<file path="config.mk">
export PLATFORM = ihp-sg13g2
export DESIGN_NAME = addr_burst_gen
export DESIGN_NICKNAME = d
export VERILOG_FILES = /design/src/rtl/addr_burst_pkg.sv /design/src/rtl/addr_step.sv /design/src/rtl/addr_burst_gen.sv
export SDC_FILE = /design/constraint.sdc
export NUM_CORES = 1
export LEC_CHECK = 0
export ABC_AREA = 1
export BUFFER_PORTS_ARGS = -buffer_cell sg13g2_buf_2
export CAP_MARGIN = 10
export CORE_MARGIN = 35
export CORE_UTILIZATION = 50
export CTS_BUF_LIST = sg13g2_buf_4 sg13g2_buf_8
export CTS_CLUSTER_DIAMETER = 150
export DETAILED_ROUTE_END_ITERATION = 8
export GPL_ROUTABILITY_DRIVEN = 0
export PLACE_DENSITY = 0.87
export SLEW_MARGIN = 25
export SYNTH_ARGS = -nofsm -noshare
export SYNTH_HDL_FRONTEND = slang
export SYNTH_SLANG_ARGS = --single-unit
export TNS_END_PERCENT = 30
</file>
<file path="constraint.sdc">
create_clock -name clk -period 1.5 [get_ports clk]
set_input_delay 0.225 -clock clk [delete_from_list [all_inputs] [get_ports clk]]
set_output_delay 0.225 -clock clk [all_outputs]
set_load 0.05 [all_outputs]
</file>
<file path="src/rtl/addr_burst_pkg.sv">
// Shared types and helpers for the address burst generator.
// ADDR_BURST_WRAP_EN selects aligned wrap bursts instead of linear ones.
package addr_burst_pkg;

    typedef enum logic [0:0] {
        StIdle,
        StBurst
    } state_e;

    localparam int unsigned AddrWDefault = 16;

    // Exact log2 of a power-of-two burst length in 1..16; returns 0 for a length of 1.
    function automatic int unsigned burst_log2(input int unsigned len);
        int unsigned w;
        w = 0;
        for (int i = 0; i < 5; i++) begin
            if ((32'd1 << i) < len) begin
                w = i + 1;
            end
        end
        return w;
    endfunction

endpackage

</file>
<file path="src/rtl/addr_step.sv">
// Combinational next-address step: linear increment by default, or aligned
// wrap within the BURST_LEN window when ADDR_BURST_WRAP_EN is defined.
module addr_step
    import addr_burst_pkg::*;
#(
    parameter int unsigned ADDR_W    = AddrWDefault,
    parameter int unsigned BURST_LEN = 4
) (
    input  logic [ADDR_W-1:0] cur,
`ifdef ADDR_BURST_WRAP_EN
    input  logic [ADDR_W-1:0] base,
`endif
    output logic [ADDR_W-1:0] nxt
);

`ifdef ADDR_BURST_WRAP_EN
    // Low bits cycle through the window; upper bits are pinned to the base.
    localparam logic [ADDR_W-1:0] Mask = ADDR_W'(BURST_LEN - 1);

    assign nxt = (base & ~Mask) | ((cur + ADDR_W'(1)) & Mask);
`else
    assign nxt = cur + ADDR_W'(1);
`endif

endmodule

</file>
<file path="src/rtl/addr_burst_gen.sv">
// Accepts one base address per handshake and emits BURST_LEN consecutive addresses.
// ADDR_BURST_WRAP_EN switches the step from linear to aligned wrap.
module addr_burst_gen
    import addr_burst_pkg::*;
#(
    parameter int unsigned ADDR_W    = AddrWDefault,
    parameter int unsigned BURST_LEN = 4
) (
    input  logic              clk,
    input  logic              rst_n,
    input  logic [ADDR_W-1:0] in_addr,
    input  logic              in_valid,
    output logic              in_ready,
    input  logic              flush,
    output logic [ADDR_W-1:0] out_addr,
    output logic              out_valid,
    input  logic              out_ready,
    output logic              out_last,
    output logic              busy
);

    localparam int unsigned    Log2Len = burst_log2(BURST_LEN);
    localparam int unsigned    CntW    = (Log2Len == 0) ? 1 : Log2Len;
    localparam logic [CntW-1:0] LastCnt = CntW'(BURST_LEN - 1);

    state_e            state_q, state_d;
    logic [ADDR_W-1:0] cur_q, cur_d;
    logic [CntW-1:0]   cnt_q, cnt_d;
    logic [ADDR_W-1:0] cur_nxt;
    logic              accept;
`ifdef ADDR_BURST_WRAP_EN
    logic [ADDR_W-1:0] base_q, base_d;
`endif

    addr_step #(
        .ADDR_W    (ADDR_W),
        .BURST_LEN (BURST_LEN)
    ) u_step (
        .cur  (cur_q),
`ifdef ADDR_BURST_WRAP_EN
        .base (base_q),
`endif
        .nxt  (cur_nxt)
    );

    assign busy      = (state_q == StBurst);
    assign out_valid = busy;
    assign out_addr  = cur_q;
    assign out_last  = busy && (cnt_q == LastCnt);
    // Combinational from out_ready so a new burst can start without a bubble.
    assign in_ready  = !flush && (!busy || (out_last && out_ready));
    assign accept    = in_valid && in_ready;

    always_comb begin
        state_d = state_q;
        cur_d   = cur_q;
        cnt_d   = cnt_q;
`ifdef ADDR_BURST_WRAP_EN
        base_d  = base_q;
`endif
        if (flush) begin
            state_d = StIdle;
        end else if (accept) begin
            state_d = StBurst;
            cur_d   = in_addr;
            cnt_d   = '0;
`ifdef ADDR_BURST_WRAP_EN
            base_d  = in_addr;
`endif
        end else if (busy && out_ready) begin
            cur_d = cur_nxt;
            cnt_d = cnt_q + CntW'(1);
            if (out_last) begin
                state_d = StIdle;
            end
        end
    end

    always_ff @(posedge clk or negedge rst_n) begin
        if (!rst_n) begin
            state_q <= StIdle;
            cur_q   <= '0;
            cnt_q   <= '0;
`ifdef ADDR_BURST_WRAP_EN
            base_q  <= '0;
`endif
        end else begin
            state_q <= state_d;
            cur_q   <= cur_d;
            cnt_q   <= cnt_d;
`ifdef ADDR_BURST_WRAP_EN
            base_q  <= base_d;
`endif
        end
    end

endmodule

</file>
Word-level counts from Yosys, hierarchy flattened
Cells that the tools add are included.

Flip-flop bits (word level): 19. Input bits: 21. Output and inout port bits: 20. Word-level logic and storage cells: 28.

Add/sub/neg operators: 2. Equality and inequality tests: 1. Mux-type cells: 8. Bitwise gates (word level): 1. Reduce and logical (&&, ||, !) cells: 13.

Operators with widths (number): 16-bit 2-to-1 mux (2); 16-bit by 1-bit adder with 16-bit output (second input constant) (1); 3-bit nonzero test (2); 1-bit logical AND (5); 1-bit 2-to-1 mux (4); 2-bit 2-to-1 mux (2); 2-bit AND reduction (2); 2-bit by 1-bit adder with 2-bit output (second input constant) (1); 2-bit == test (second input constant) (1); 1-bit zero test (2); 2-bit nonzero test (1); 1-bit logical OR (1); 1-bit NOT (1).

Depth between registers and ports, before layout
Gate-level depths: netlist of run 1.

Word-level depth: 8. Gate-level depth with buffers: 11. Depth with buffers taken out: 11.

Hierarchy
From an unflattened synthesis of run 1, not the netlist that was laid out.

Cells, all modules: 200. Area total of the unflattened synthesis: 2478.5 um2.

By module, submodules not included: addr_burst_gen (times used 1, cells an instance 160, area each 2077.5 um2, seq. area each 930.8 um2); addr_step (times used 1, cells an instance 40, area each 401.0 um2, seq. area each 0.0 um2).

Least setup slack after synthesis of run 1
OpenSTA, ideal clock, no wires.

Kind: flip-flop to flip-flop. From: register state_q (netlist: busy). To: register cur_q[7] (netlist: out_addr[7]). Setup time: 0.128 ns. Arrival time: 1.722 ns. Data required time: 1.372 ns. Path slack: -0.349 ns. Cell stages (with the launch flop): 11. Buffers on the path: 1. Period minus slack after synthesis: 1.849 ns. Cell sequence: dfrbpq_1 > and3_1 > nand2_1 > a21oi_1 > nand2_2 > inv_1 > nor2_1 > buf_4 > nor2_1 > a22oi_1 > o21ai_1.

Cells in the longest elaborated chain, start to end: 7. Elaborated cells between the ends (all ways): 10. Those cells by class: 1 x mux; 9 x reduce/logical.

RTL lines: start, declared (line addr_burst_gen.sv:26) `state_e state_q, state_d;`; start signal, assigned (line addr_burst_gen.sv:81) `state_q <= StIdle;`; start signal, assigned (line addr_burst_gen.sv:88) `state_q <= state_d;`; 1-bit logical AND (*) (line addr_burst_gen.sv:49) `assign out_last = busy && (cnt_q == LastCnt);`; net out_last (line addr_burst_gen.sv:18) `output logic out_last,`; 1-bit logical AND (*) (line addr_burst_gen.sv:51) `assign in_ready = !flush && (!busy || (out_last && out_ready));`; 1-bit logical OR (*) (line addr_burst_gen.sv:51); 1-bit logical AND (*) (line addr_burst_gen.sv:51); net in_ready (line addr_burst_gen.sv:13) `output logic in_ready,`; 1-bit logical AND (*) (line addr_burst_gen.sv:52) `assign accept = in_valid && in_ready;`; 2-bit nonzero test (no source line); 2-bit AND reduction (no source line); end signal, assigned (line addr_burst_gen.sv:89) `cur_q <= cur_d;`; end, declared (line addr_burst_gen.sv:27) `logic [ADDR_W-1:0] cur_q, cur_d;`.

The timed path passes the listed nets; every way through them passes the cells marked *. A chain may end at the register's enable or synchronous reset.

Worst setup path after layout of run 1
From: register cur_q[1] (netlist: out_addr[1]). To: register cur_q[15] (netlist: out_addr[15]).

Cells in the longest elaborated chain, start to end: 3.

RTL lines: 16-bit by 1-bit adder with 16-bit output (line addr_step.sv:22) `assign nxt = cur + ADDR_W'(1);`; 16-bit 2-to-1 mux (line addr_burst_gen.sv:70) `end else if (busy && out_ready) begin`; 16-bit 2-to-1 mux (line addr_burst_gen.sv:63) `end else if (accept) begin`.

Every way passes these cells. The select of a mux whose other input is x is not followed.

==> results.yml, run 1 <==
sta:
  hold_viol: 0
  max_slew_margin_pct: 90.93
  worst_slew_pin_slew_ps: 227.5
  finClkSkew_ps: 9.572
  drv_slew: 0
  min_period_over_period_pct: 99.91
  totalNegativeSetupSlack_ps: 0
  drv_fanout: 0
  finalSetupViolCount: 0
  max_freq_ghz: 0.6673
  min_period_ps: 1499
  rsz0062_at_grt: "true"
min_path:
  hold_class: "primary input to flip-flop"
yosys:
  ys_ff_latch: 19
  synth_cell_types: 20
  avgSynthCellArea_um2: 13.71
  synth_area_um2: 1974
  ys.flop_type: "dfrbpq_1"
  synthTopCellsByCount: "inv_1, nor2_1, dfrbpq_1"
  yosys.area.top_type: "dfrbpq_1"
  yosysTopAreaCellShare_pct: 47.16
  yosysMostFrequentCell: "inv_1"
  synth_nets: 165
  synth_area_leaders: "dfrbpq_1, nor2_1, inv_1"
  synth-seq-area-share_pct: 47.16
  synth_cells: 144
  ys.warnings.count: 1
global_route:
  grt_max_degree: 9
  grt_busiest_layer: "Metal2"
  grt_pass1_vias: 1117
  metal3_usage_pct: 5.859
  grt_use_metal2_pct: 10.91
  grt_usage_pct: 4.109
  grt_pass1_wl_um: 7912
  use_metal4_pct: 0.2268
  antenna_found_initial: 0
  overflow: 0
setup_path:
  reg2reg_setup_slack_ps: 1
  startpoint: "out_addr[1]"
  worst_setup_path_start_kind: "flip-flop"
  crit_type: "flip-flop to flip-flop"
  critPathCaptureType: "flip-flop"
  arrival_ps: 1580
  reg2reg_depth: 13
  crit_required_ps: 1580
  critPathMaxFanout: 4
  rr_endpoint: "out_addr[15]"
  endpoint: "out_addr[15]"
  r2r_start: "out_addr[1]"
layout:
  drive_above_1_share_pct: 29.85
  n_fill_cell: 178
  layout.nets: 222
  num_antenna_cells: 0
  area_delta_synth_final_pct: 26.65
floorplanning:
  core_um2: 3538
  pin_count: 41
  die_area_um2: 17650
  initial_core_util_pct: 55.79
  num_rows: 15
  die_h_um: 132.8
  fp.dieW_um: 132.8
  nWellTaps: 0
clocking:
  cts_root_buf: "buf_4"
  clk_pin_slew_ps: 50
  clockBufferDepth: 2
  clk_latency_ps: 190
  clock-sinks: 19
  cts_tree: "built"
  cts_buffers: 5
  cts_htree_levels: 2
  cts_resized: 0
detailed_routing:
  route.metal3.wl_um: 2032
  drt_iter0_markers: 96
  wl_metal2_um: 3101
  dr.pass1.iters: 4
  drtAntennaViolNets: 0
  drc_errors: 0
  wirelength_um: 5402
  wire_per_inst_um: 26.88
  dr_total_vias: 1178
  wl_metal4_um: 268
  via_per_inst: 5.861
power_and_ir_drop:
  finalPower_mw: 1.538
  leakagePower_nw: 79.40
  pwr_density_cell_nw_per_um2: 615.1
  p_sw_uw: 481.7
  power.internal_mw: 1.056
  ir_worst_vdd_mv: 4.587
  p_comb_share_pct: 28.0
  clkPwrFrac_pct: 16.3
  seqPwrFrac_pct: 55.7
  switching_share_pct: 31.32
placed_design:
  numPortBuffers: 40
  hpwl_um: 4479
outcome:
  status: "completed"
job:
  drv_cap: 0
## logic make-up (layout without fill, tap and decap cells)
kind of cell	Yosys count	in the layout	synth area share, %
simple gates	61	61	26.29
compound gates	32	32	16.26
buf+inv	31	88	9.560
flops	19	19	47.16
xor+xnor	1	1	0.7354
## critical path, cell delays in order (launching register included)
cell	delay (ps)
dfrbpq_1	210
nand2_2	80
nor3_2	100
nand4_1	120
buf_2	120
nor3_2	110
nand4_1	140
buf_2	120
nor3_2	120
nand2_2	90
nand2_2	40
nand3_1	60
nand2_1	50
nand2_1	40
## cells in the final DEF (no fill, tap or decap)
cell / Yosys / final
a21oi_1: 9 / 8
a21oi_2: 0 / 1
a221oi_1: 3 / 3
a22oi_1: 8 / 8
and3_2: 0 / 1
buf_1: 3 / 13
buf_2: 1 / 42
buf_4: 1 / 5
dfrbpq_1: 19 / 17
dfrbpq_2: 0 / 2
inv_1: 25 / 27
inv_2: 1 / 1
nand2_1: 15 / 14
nand2_2: 4 / 5
nand3_1: 7 / 7
nand4_1: 2 / 2
nor2_1: 24 / 24
nor2b_1: 1 / 1
nor3_1: 4 / 4
nor3_2: 3 / 3
o21ai_1: 12 / 12
xnor2_1: 1 / 1
## through the flow
stage          instances  utilization (%)  cell area [µm²]  setup slack (ps)  hold slack [ps]
5_1_grt              201            70.67             2500            -74.74            169.7
6_report             201            70.67             2500             1.323            174.6
3_5_place_dp         191            67.59             2391             29.60            314.7
2_1_floorplan        144                -             1987             3.422            280.8
4_1_cts              198            69.95             2475             9.484            170.3
3_3_place_gp         191            67.59             2391             166.3            312.3
## worst min-delay path by stage
| stage | startpoint | to | slack, ps | cells after the start |
|---|---|---|---|---|
| 2_1_floorplan | flush | busy | 280 | 1 |
| 3_3_place_gp | out_addr[1] | out_addr[1] | 310 | 2 |
| 3_5_place_dp | out_addr[6] | out_addr[6] | 310 | 2 |
| 4_1_cts | flush | busy | 170 | 2 |
| 5_1_grt | flush | busy | 170 | 2 |
| 6_report | flush | busy | 170 | 2 |
## flip-flops by register name (all words and copies together) (netlist names)
register and cells:
out_addr 16, cnt_q 2, busy 1
## routing by layer
metal | vias up | share of wire [%]
Metal1 | 603 | -
Metal2 | 518 | 57
Metal3 | 57 | 38
Metal4 | 0 | 5.0
Metal5 | - | 0
## timing repair
action                                  CTS  global route
hold buffers                              0             0
setup buffers                             0             3
endpoints found under the setup margin    0             4
## power groups by stage
stage	Clock (mW)	Combinational, mW	Sequential (mW)
6_report	0.251	0.431	0.856
5_1_grt	0.270	0.467	0.864
4_1_cts	0.256	0.438	0.855
3_5_place_dp	0	0.436	0.863
3_3_place_gp	0	0.425	0.858
2_1_floorplan	0	0.138	1.01
## layout make-up
cell class                      instances  area (µm²)  share of cell area, %
Sequential cell                        19       934.4                  37.37
Multi-Input combinational cell         94       863.7                  34.54
Timing Repair Buffer                   55       475.4                  19.01
Inverter                               26       143.3                  5.733
Clock buffer                            5       72.58                  2.903
Clock inverter                          2       10.89                 0.4354
Power figures use the tool's default switching activity.
==> inputs of run 2 (changes only) <==
- ABC_AREA: 1 -> not set
- CORE_UTILIZATION: 50 -> 51
- PLACE_DENSITY: 0.87 -> 0.88
==> run 2 against run 1 <==
Hold slack improved by 11 ps; final area rose by 3.0%; clock-buffer cell count did not move; global-route usage barely moved; routed wire length fell by 0.52%; critical path depth fell by 8; first-iteration DRC count fell by 45%.
==> results.yml, run 2 <==
clocking:
  cts_htree_levels: 2
  cts_setup_buffers: 0
  cts_resized: 0
  cts_tree: "built"
  clk_pin_slew_ps: 40
  cts_hold_buf: 0
  clock-sinks: 19
  clockBufferDepth: 2
  cts_buffers: 5
  clk_latency_ps: 190
  cts_root_buf: "buf_4"
sta:
  drv_fanout: 0
  hold_ws_ps: 185.6
  max_slew_margin_pct: 85.92
  min_period_over_period_pct: 88.67
  rsz0062_at_grt: "false"
  min_period_ps: 1330
  max_freq_ghz: 0.7518
  drv_slew: 0
  hold_viol: 0
  finalSetupViolCount: 0
  worst_slack_ps: 169.9
  totalNegativeSetupSlack_ps: 0
  worst_slew_pin_slew_ps: 353.1
  finClkSkew_ps: 4.328
setup_path:
  critPathCaptureType: "flip-flop"
  arrival_ps: 1390
  reg2reg_setup_slack_ps: 170
  reg2reg_depth: 5
  rr_endpoint: "out_addr[9]"
  endpoint: "out_addr[9]"
  crit_type: "flip-flop to flip-flop"
  worst_setup_path_start_kind: "flip-flop"
  critPathMaxFanout: 6
  startpoint: "out_addr[2]"
  r2r_start: "out_addr[2]"
  crit_required_ps: 1560
layout:
  layout.nets: 208
  area_delta_synth_final_pct: 21.89
  drive_above_1_share_pct: 28.49
  n_fill_cell: 207
  final_common_cell: "buf_2"
  largest_register_ff_count: 16
  seq_area_um2: 930.8
  fin_cells: 186
  multi_input_area_um2: 1060
  utilization_pct: 66.23
  final_cell_mix: "buf_2, dfrbpq_1, nand2_1"
  num_antenna_cells: 0
global_route:
  grt_pass1_vias: 1156
  grt_pass1_wl_um: 8071
  overflow: 0
  grt_max_degree: 9
  grt_usage_pct: 4.122
  antenna_found_initial: 0
floorplanning:
  die_h_um: 134.4
  nWellTaps: 0
  die_area_um2: 18060
  num_rows: 16
  fp.dieW_um: 134.4
  initial_core_util_pct: 54.34
  pin_count: 41
  core_um2: 3890
detailed_routing:
  drt_iter0_markers: 53
  via_per_inst: 6.263
  wire_per_inst_um: 28.89
  wirelength_um: 5374
  dr.pass1.iters: 4
  drtAntennaViolNets: 0
  dr_total_vias: 1165
  drc_errors: 0
placed_design:
  numPortBuffers: 40
  hpwl_um: 4518
  dp_slack_ps: 198.0
  dp.cells: 180
job:
  drv_cap: 0
min_path:
  hold_class: "primary input to flip-flop"
  min_from: "flush"
power_and_ir_drop:
  leakagePower_nw: 94.90
  ir_worst_vdd_mv: 4.123
  pwr_density_cell_nw_per_um2: 580.8
yosys:
  yosysTopAreaCellShare_pct: 44.04
  synth_cells: 136
  synth_area_um2: 2114
  ys.flop_type: "dfrbpq_1"
  synth_area_leaders: "dfrbpq_1, xnor2_1, o21ai_1"
  avgSynthCellArea_um2: 15.54
  yosysMostFrequentCell: "dfrbpq_1"
  synth_nets: 157
  yosys.area.top_type: "dfrbpq_1"
  ys_ff_latch: 19
  synth_cell_types: 28
  synthTopCellsByCount: "dfrbpq_1, nand2_1, o21ai_1, xnor2_1, inv_1"
  synth-seq-area-share_pct: 44.04
  ys.warnings.count: 1
outcome:
  status: "completed"
==> run 2: kinds of logic after synthesis <==
family | count (synthesis) | synth area share (%)
AND/OR/NAND/NOR | 64 | 29.79
AO/OA/AOI/OAI | 20 | 9.698
flip-flops | 19 | 44.04
buffers and inverters | 18 | 5.837
XOR/XNOR | 13 | 8.927
multiplexers | 2 | 1.717
==> run 2: worst max-delay path, cell delays in order, from the launching register on <==
cell and delay (ps):
dfrbpq_1 220, nand4_1 340, buf_1 190, nor4_1 220
xnor2_1 120, o21ai_1 100
==> run 2: power breakdown <==
group,total [mW],internal (mW),switching [mW]
Clock,0.243,0.124,0.118
Combinational,0.384,0.125,0.259
Sequential,0.870,0.796,0.0737
==> run 2: layer usage <==
layer	global-route usage, %	wire length [µm]	up-vias
Metal1	-	-	590
Metal4	0	215	0
Metal3	6.239	2284	54
Metal5	0	0	-
Metal2	10.73	2874	521
==> run 2: final cells by class <==
type | instances | share of cell area, %
clock buffers | 5 | 2.817
clock inverters | 1 | 0.2113
inverters | 11 | 2.324
multi-input cells | 99 | 41.13
flip-flops and latches | 19 | 36.13
repair buffers | 51 | 17.39
==> run 2: worst min path at each step <==
stage               depth (start not counted)  slack [ps]      endpoint
floorplan                                   1         280          busy
global placement                            2         330  out_addr[14]
detailed placement                          2         340      cnt_q[1]
CTS                                         2         180          busy
global route                                2         180          busy
finish                                      2         190          busy
==> run 2: metrics by stage <==
step	total power [mW]	instance area, µm²
finish	1.496	2576
global placement	1.247	2498
CTS	1.505	2576
global route	1.553	2576
detailed placement	1.265	2498
floorplan	1.116	2114
